**src/rtl/memory_arbiter.sv**
```systemverilog
// Shares one external memory port between instruction fetch and data access.
// One pending slot per requester; data has priority, with a one-shot anti-starvation turn for fetch.
module memory_arbiter (
  input  logic        clock,
  input  logic        reset,
  input  logic        imem_valid,
  input  logic [31:0] imem_addr,
  input  logic        imem_flush,
  output logic        imem_ready,
  output logic        imem_error,
  output logic [31:0] imem_rdata,
  input  logic        dmem_valid,
  input  logic [31:0] dmem_addr,
  input  logic [31:0] dmem_wdata,
  input  logic [3:0]  dmem_wstrb,
  output logic        dmem_ready,
  output logic        dmem_error,
  output logic [31:0] dmem_rdata,
  output logic        mem_valid,
  output logic        mem_instr,
  output logic [31:0] mem_addr,
  output logic [31:0] mem_wdata,
  output logic [3:0]  mem_wstrb,
  input  logic        mem_ready,
  input  logic        mem_error,
  input  logic [31:0] mem_rdata,
  output logic [1:0]  dbg_state_o
);

  typedef enum logic [1:0] {
    IDLE    = 2'd0,
    BUSY_I  = 2'd1,
    BUSY_D  = 2'd2,
    FLUSHED = 2'd3
  } state_e;

  state_e      state_q, state_d;
  logic        i_pend_q, i_pend_d;
  logic [31:0] i_addr_q, i_addr_d;
  logic        d_pend_q, d_pend_d;
  logic [31:0] d_addr_q, d_addr_d;
  logic [31:0] d_wdata_q, d_wdata_d;
  logic [3:0]  d_wstrb_q, d_wstrb_d;
  logic        lost_i_q, lost_i_d;
  logic [31:0] mem_addr_q, mem_addr_d;
  logic [31:0] mem_wdata_q, mem_wdata_d;
  logic [3:0]  mem_wstrb_q, mem_wstrb_d;
  logic        mem_instr_q, mem_instr_d;

  logic idle, grant_i, grant_d, i_inflight, d_inflight, i_accept, d_accept;

  assign idle    = (state_q == IDLE);
  assign grant_i = idle && i_pend_q && (!d_pend_q || lost_i_q);
  assign grant_d = idle && d_pend_q && !grant_i;

  // A slot frees on the edge that delivers its response, so a pulse in that cycle is accepted.
  assign i_inflight = ((state_q == BUSY_I) || (state_q == FLUSHED)) && !mem_ready;
  assign d_inflight = (state_q == BUSY_D) && !mem_ready;
  assign i_accept   = imem_valid && !imem_flush && !i_pend_q && !i_inflight;
  assign d_accept   = dmem_valid && !d_pend_q && !d_inflight;

  always_comb begin
    state_d     = state_q;
    i_pend_d    = i_pend_q;
    i_addr_d    = i_addr_q;
    d_pend_d    = d_pend_q;
    d_addr_d    = d_addr_q;
    d_wdata_d   = d_wdata_q;
    d_wstrb_d   = d_wstrb_q;
    lost_i_d    = lost_i_q;
    mem_addr_d  = mem_addr_q;
    mem_wdata_d = mem_wdata_q;
    mem_wstrb_d = mem_wstrb_q;
    mem_instr_d = mem_instr_q;

    case (state_q)
      IDLE: begin
        if (grant_i) begin
          state_d     = imem_flush ? FLUSHED : BUSY_I;
          i_pend_d    = 1'b0;
          lost_i_d    = 1'b0;
          mem_addr_d  = i_addr_q;
          mem_wdata_d = '0;
          mem_wstrb_d = '0;
          mem_instr_d = 1'b1;
        end else if (grant_d) begin
          state_d     = BUSY_D;
          d_pend_d    = 1'b0;
          if (i_pend_q) lost_i_d = 1'b1;
          mem_addr_d  = d_addr_q;
          mem_wdata_d = d_wdata_q;
          mem_wstrb_d = d_wstrb_q;
          mem_instr_d = 1'b0;
        end
      end
      BUSY_I: begin
        if (mem_ready) state_d = IDLE;
        else if (imem_flush) state_d = FLUSHED;
      end
      BUSY_D, FLUSHED: begin
        if (mem_ready) state_d = IDLE;
      end
      default: state_d = IDLE;
    endcase

    if (imem_flush) begin
      i_pend_d = 1'b0;
    end else if (i_accept) begin
      i_pend_d = 1'b1;
      i_addr_d = imem_addr;
    end

    if (d_accept) begin
      d_pend_d  = 1'b1;
      d_addr_d  = dmem_addr;
      d_wdata_d = dmem_wdata;
      d_wstrb_d = dmem_wstrb;
    end
  end

  always_ff @(posedge clock) begin
    if (!reset) begin
      state_q     <= IDLE;
      i_pend_q    <= 1'b0;
      i_addr_q    <= '0;
      d_pend_q    <= 1'b0;
      d_addr_q    <= '0;
      d_wdata_q   <= '0;
      d_wstrb_q   <= '0;
      lost_i_q    <= 1'b0;
      mem_addr_q  <= '0;
      mem_wdata_q <= '0;
      mem_wstrb_q <= '0;
      mem_instr_q <= 1'b0;
    end else begin
      state_q     <= state_d;
      i_pend_q    <= i_pend_d;
      i_addr_q    <= i_addr_d;
      d_pend_q    <= d_pend_d;
      d_addr_q    <= d_addr_d;
      d_wdata_q   <= d_wdata_d;
      d_wstrb_q   <= d_wstrb_d;
      lost_i_q    <= lost_i_d;
      mem_addr_q  <= mem_addr_d;
      mem_wdata_q <= mem_wdata_d;
      mem_wstrb_q <= mem_wstrb_d;
      mem_instr_q <= mem_instr_d;
    end
  end

  // Request fields show the granted slot during the issue cycle and are held while busy.
  assign mem_valid = grant_i || grant_d;
  assign mem_addr  = mem_addr_d;
  assign mem_wdata = mem_wdata_d;
  assign mem_wstrb = mem_wstrb_d;
  assign mem_instr = mem_instr_d;

  assign imem_ready = (state_q == BUSY_I) && mem_ready;
  assign imem_error = imem_ready && mem_error;
  assign imem_rdata = imem_ready ? mem_rdata : '0;
  assign dmem_ready = (state_q == BUSY_D) && mem_ready;
  assign dmem_error = dmem_ready && mem_error;
  assign dmem_rdata = dmem_ready ? mem_rdata : '0;

  assign dbg_state_o = state_q;

endmodule
```
**config.mk**
```make
export PLATFORM = ihp-sg13g2
export DESIGN_NAME = memory_arbiter
export DESIGN_NICKNAME = d
export VERILOG_FILES = /design/src/rtl/memory_arbiter.sv
export SDC_FILE = /design/constraint.sdc
export NUM_CORES = 1
export LEC_CHECK = 0
export BUFFER_PORTS_ARGS = -buffer_cell sg13g2_buf_2
export CORE_MARGIN = 35
export CORE_UTILIZATION = 50
export DETAILED_ROUTE_END_ITERATION = 6
export PLACE_DENSITY = 0.78
export SLEW_MARGIN = 0
export SYNTH_ARGS = -nofsm -noshare
export SYNTH_HDL_FRONTEND = slang
export SYNTH_SLANG_ARGS = --single-unit
```
**constraint.sdc**
```tcl
create_clock -name clock -period 3.5 [get_ports clock]
set_clock_uncertainty 0.05 [all_clocks]
set_input_delay 0.175 -clock clock [delete_from_list [all_inputs] [get_ports clock]]
set_output_delay 0.175 -clock clock [all_outputs]
set_load 0.03 [all_outputs]
```
==> impl_metrics.ini, run 1 <==
[hold_path]
hold_class = in2reg

[setup_path]
cp-end-kind = primary output
critical_path.top_delay_family = buffers and inverters
critical_path.cell_chain = nor2_2 > buf_1 > buf_1 > buf_1 > buf_1 > buf_1 > nand4_1 > nand3_1 > buf_2
worstSetupPathType = reg2out
cp.required_ns = 3.27
crit_fanout = 8
worstPathArrival_ns = 1.93
slowest_delay_ns = 0.24
crit_top_cell = buf_1
critical_path_buf_inv_count = 6
cpMaxStageDelayCell = dfrbpq_1
critical_path.startpoint_type = flip-flop

[clock_network]
cts.reportedPaths.clkPinSlew_ns = 0.03
cts_setup_buffers = 0
h-tree-depth = 5
cts_inserted_buffers = 49
cts_root_buf = buf_8
cts_tree = done
clk_path_buf_depth = 3
clock_sinks = 174
clk_latency_ns = 0.37

[final_layout]
antenna_cells = 0
final_core_util = 0.728
regArea_sq_mm = 0.00852
multiInputGateArea_sq_mm = 0.00584
layout.nets = 1593
synthToLayoutAreaGrowth_pct = 40.3
final_layout_size_suffix_gt1_frac = 0.233
num-fill-cells = 1316

[routing]
drt-initial-drc-count = 454
metal3_length_um = 17000
vias = 7674
drtPass1Iterations = 4
wl_metal2_um = 24100
routed_wirelength_um = 41800
wl_per_cell_um = 28.5
drcViolationCount = 0
ant_nets = 0
viasPerCell = 5.23
wl_metal4_um = 752

[sta]
setup_viol_count_final = 0
worst_pin_slew_ns = 0.433
fmax_mhz = 463
fin_crit_ns = 2.16
fin_tns_setup_ns = 0
slew_violations = 0
drv_fanout = 1
rsz0062_at_grt = false
hold_viol = 0
fin_crit_sh = 0.617
layout_setup_ws_ns = 1.34
slew_headroom = 0.828

[floorplanning]
fp-row-count = 45
die_w_um = 246
core_area_sq_mm = 0.0300
taps = 0
initial_core_util = 0.519
fp.dieArea_sq_mm = 0.0607
io-pin-count = 279
die_y_um = 246

[global_route]
grt_pass1_vias = 7952
antenna_found_initial = 0
grt_start_max_net_pins = 17
gr-usage-all-layers = 0.0879
overflow = 0
grt_first_pass_wirelength_um = 60100

[logic_synthesis]
synth.top_cell.area_share = 0.548
synthDistinctLibCells = 29
synth_area_sq_mm = 0.0155
synth.most_common_cell = dfrbpq_1
yosys_warnings = 1
synth_compound_area_frac = 0.0694
synth.area.top_cells = dfrbpq_1 55%, and2_1 9.6%, mux2_1 7.0%
synth_comb_area_leader = simple AND/OR/NAND/NOR gates
yosysTopAreaCell = dfrbpq_1
synthSimpleGateAreaFrac = 0.226
synth-seq-area-share = 0.548
synthFlopType = dfrbpq_1
avgSynthCellArea_sq_um = 18.0
syn_inst = 863
synth-seq-cells = 174
yosys-top-cells-count = 174 x dfrbpq_1, 165 x and2_1, 63 x nand4_1, 60 x mux2_1
synthXorXnorAreaFrac = 0
synthMuxAreaShare = 0.0803

[pwr]
powerDensity_mw_per_mm2 = 257
leakagePower_uw = 0.681
power_uw = 5600
vdd_ir_drop_max_mv = 5.18

[place]
io_buffer_count = 278
gp_congestion = 0.558
pre_cts_slack_ns = 1.55
hpwl_um = 33800

[run_status]
violations = max-fanout violations
status = finished, violations left

[flow_run]
cap_violations = 0
==> flip-flops by register name, indices dropped and copies added (netlist names) <==
signal       cells
lost_i_q         1
d_pend_q         1
mem_wstrb_q      4
i_addr_q        32
dbg_state_o      2
d_addr_q        32
mem_wdata_q     32
mem_instr_q      1
d_wdata_q       32
i_pend_q         1
mem_addr_q      32
d_wstrb_q        4
==> layout make-up <==
class,instances,area share
Multi-Input combinational cell,565,0.268
Clock inverter,14,0.00349
Tie cell,174,0.0579
Clock buffer,49,0.0690
Inverter,42,0.0105
Timing Repair Buffer,448,0.201
Sequential cell,174,0.391
==> timing repair <==
item                                    4_1_cts  5_1_grt
resized for setup                             0        0
hold endpoints to repair                     63        7
endpoints found under the setup margin        0        0
hold buffers                                 61        7
==> placed cells by master, fill, tap and decap left out, drive strengths merged <==
| master | netlist | layout |
|---|---|---|
| and2 | 165 | 165 |
| or3 | 2 | 2 |
| dfrbpq | 174 | 174 |
| nand2 | 35 | 35 |
| dlygate4sd3 | 0 | 68 |
| nand4 | 63 | 63 |
| nor3 | 2 | 2 |
| a21o | 1 | 1 |
| o21ai | 35 | 35 |
| or2 | 1 | 1 |
| and3 | 3 | 3 |
| a21oi | 37 | 37 |
| inv | 42 | 56 |
| nand2b | 37 | 37 |
| nor2b | 2 | 2 |
| mux2 | 68 | 68 |
| buf | 81 | 429 |
| nand3b | 1 | 1 |
| a22oi | 38 | 38 |
| tiehi | 1 | 174 |
| nor2 | 42 | 42 |
| nand3 | 33 | 33 |
==> cell families after synthesis <==
group,after synthesis
AOI/OAI and AO/OA,111
other,1
muxes,68
and+or+nand+nor,386
buffers and inverters,123
DFF,174
==> worst reg2reg max path, delay by kind of cell, from the launching register on <==
kind                   cells  stage delay, ns
muxes                      1            0.21
and+or+nand+nor            2            0.22
DFF                        1            0.24
AOI/OAI and AO/OA          1            0.37
buffers and inverters      3            0.84
==> stage by stage <==
stage / instance area (sq um) / std cells / hold slack, ns
6_report: 21800 / 1466 / 0.0204
5_1_grt: 21800 / 1466 / 0.000752
4_1_cts: 21700 / 1459 / 0.000137
3_5_place_dp: 19100 / 1335 / 0.252
3_3_place_gp: 19100 / 1335 / 0.245
2_1_floorplan: 16800 / 1036 / 0.184
==> metal layers <==
metal,GRT usage,share of wire
Metal2,0.226,0.58
Metal3,0.134,0.41
Metal4,0,0.018
Metal5,0,0.00014
==> where the power goes <==
| part | internal (uW) | switching [uW] |
|---|---|---|
| clock network | 1370 | 640 |
| logic | 313 | 404 |
| registers | 2840 | 39.8 |
| total | 4520 | 1080 |
==> worst paths after layout <==
check | slack (ns) | depth (start not counted) | end | start
min | 0.02 | 3 | d_addr_q[8] | dmem_addr[8]
max reg2reg | 1.46 | 7 | d_wdata_q[14] | dbg_state_o[0]
min reg2reg | 0.26 | 2 | i_addr_q[25] | i_addr_q[25]
max | 1.34 | 9 | mem_addr[17] | dbg_state_o[0]
Power figures use the tool's default switching activity.
==> run 2: changes to the inputs <==
CORE_UTILIZATION = 48   (was 50)
PLACE_DENSITY = 0.79   (was 0.78)
clock period = 1.9 ns   (was 3.5 ns; I/O delays follow)
==> run 2 against run 1 <==
Compared with the run above: the run still ends with max-fanout violations unresolved; first-iteration DRC count increased by 8.1%; register-to-register slack worse by 1.1 ns; sequential cell count did not move; critical path depth is 2 lower; routed wire length up 8.4%; sequential share of layout area fell by 1.2 points; count of clock-buffer cells in the layout unchanged; non-clock buffer count increased by 43; sequential power up 84%.
==> impl_metrics.ini, run 2 (same netlist as run 1, synthesis figures left out) <==
[clock_network]
clock_sinks = 174
cts_inserted_buffers = 49
cts_setup_buffers = 0
cts.reportedPaths.clkPinSlew_ns = 0.03
clk_path_buf_depth = 3
cts_root_buf = buf_8
h-tree-depth = 5
clk_latency_ns = 0.37
cts_tree = done

[floorplanning]
core_area_sq_mm = 0.0312
die_y_um = 250
io-pin-count = 279
initial_core_util = 0.498
die_w_um = 250
fp.dieArea_sq_mm = 0.0625
taps = 0
fp-row-count = 46

[global_route]
grt_pass1_vias = 8252
antenna_found_initial = 0
overflow = 0
grt_first_pass_wirelength_um = 64400
grt_start_max_net_pins = 17
gr-usage-all-layers = 0.0926

[pwr]
power_uw = 10400
powerDensity_mw_per_mm2 = 464
pwr-share-clk = 0.356
leakagePower_uw = 0.735
seqPwrFrac = 0.509
switching_share = 0.196
p_sw_uw = 2050
vdd_ir_drop_max_mv = 10.1
comb_power_share = 0.136
internal-power_uw = 8380

[final_layout]
fin_area_sq_mm = 0.0225
final_layout_size_suffix_gt1_frac = 0.235
most-common-layout-cells = 288 x buf_2, 174 x dfrbpq_1, 174 x tiehi
synthToLayoutAreaGrowth_pct = 44.6
layout.nets = 1636
num-fill-cells = 1363
final_common_cell = buf_2
antenna_cells = 0

[hold_path]
hold_class = in2reg

[setup_path]
critical_path.cell_chain = buf_1 > nor2_2 > buf_1 > buf_1 > o21ai_1 > nand3_1 > buf_2
critical_path_buf_inv_count = 4
crit_fanout = 8
critical_path.startpoint_type = flip-flop
worstPathArrival_ns = 1.63
cp-end-kind = primary output
worstSetupPathType = reg2out
cpMaxStageDelayCell = dfrbpq_1
slowest_delay_ns = 0.20
cp.required_ns = 1.75
crit_top_cell = buf_1
critical_path.top_delay_family = buffers and inverters

[sta]
rsz0062_at_grt = true
fin_crit_sh = 0.934
slew_headroom = 0.903
slew_violations = 0
hold_viol = 0
worst_pin_slew_ns = 0.244
fin_crit_ns = 1.77
drv_fanout = 1
setup_viol_count_final = 0
fmax_mhz = 564

[run_status]
status = finished, violations left
violations = max-fanout violations

[place]
gp_congestion = 0.557
dpl_cell_area_sq_mm = 0.0192
io_buffer_count = 278
hpwl_um = 34700

[routing]
ant_nets = 0
vias = 8053
routed_wirelength_um = 45300
viasPerCell = 5.34
drt-initial-drc-count = 491
drcViolationCount = 0
drtPass1Iterations = 5
wl_per_cell_um = 30.0

[flow_run]
cap_violations = 0
[run 2: cell types whose count changed in the layout (fill, tap and decap cells not counted), sizes merged]
cell         change
buf              +7
dlygate4sd3     +36
[run 2: worst min-delay path: cells and delay by family]
| kind | cells | cell delay, ns |
|---|---|---|
| buf+inv | 2 | 0.20 |
| simple gates | 1 | 0.07 |
| compound gates | 1 | 0.03 |
[run 2: power by group through the flow]
| stage | clock [uW] | combinational, uW | sequential [uW] |
|---|---|---|---|
| after floorplan | 0 | 907 | 5320 |
| final | 3710 | 1410 | 5300 |
| after global placement | 0 | 1210 | 5340 |
| after CTS | 3740 | 1380 | 5300 |
| after global routing | 3900 | 1530 | 5320 |
| after detailed placement | 0 | 1240 | 5350 |
[run 2: per-layer routing]
layer / part of all wire / wire length, um / track usage / vias up
Metal5: 0.00055 / 25 / 0 / -
Metal4: 0.038 / 1710 / 0.00303 / 5
Metal3: 0.40 / 18200 / 0.136 / 231
Metal2: 0.56 / 25400 / 0.242 / 3660
Metal1: - / - / - / 4157
[run 2: per-stage QoR]
stage	utilization	setup WS [ns]	setup TNS (ns)	instances	hold slack, ns
detailed placement	0.614	0.334	0	1342	0.205
global placement	0.614	0.416	0	1342	0.208
global route	0.720	-0.0170	-0.0170	1509	0.0209
CTS	0.719	0.0284	0	1509	0.0113
floorplan	-	0.527	0	1036	0.104
finish	0.720	0.126	0	1509	0.0100
[run 2: final timing paths]
| path | start | endpoint | slack, ns | cells after the start |
|---|---|---|---|---|
| max reg2reg | dbg_state_o[0] | d_addr_q[14] | 0.34 | 6 |
| max | d_pend_q | mem_addr[22] | 0.13 | 7 |
| min | reset | d_pend_q | 0.01 | 4 |
| min reg2reg | i_addr_q[29] | i_addr_q[29] | 0.25 | 2 |
[run 2: area by class of cell]
cell class                 instances  area, sq um  area share
multi-input combinational        565         5860       0.261
clock buffer                      49         1500      0.0669
timing repair buffer             491         5030       0.224
clock inverter                    14         76.2     0.00339
inverter                          42          229      0.0102
sequential                       174         8520       0.379
tie                              174         1260      0.0562
[run 2: timing repair]
item,CTS,global route
hold buffers,104,0
setup endpoints to repair,0,46
endpoints found under the hold margin,104,0
gates resized for setup,0,9
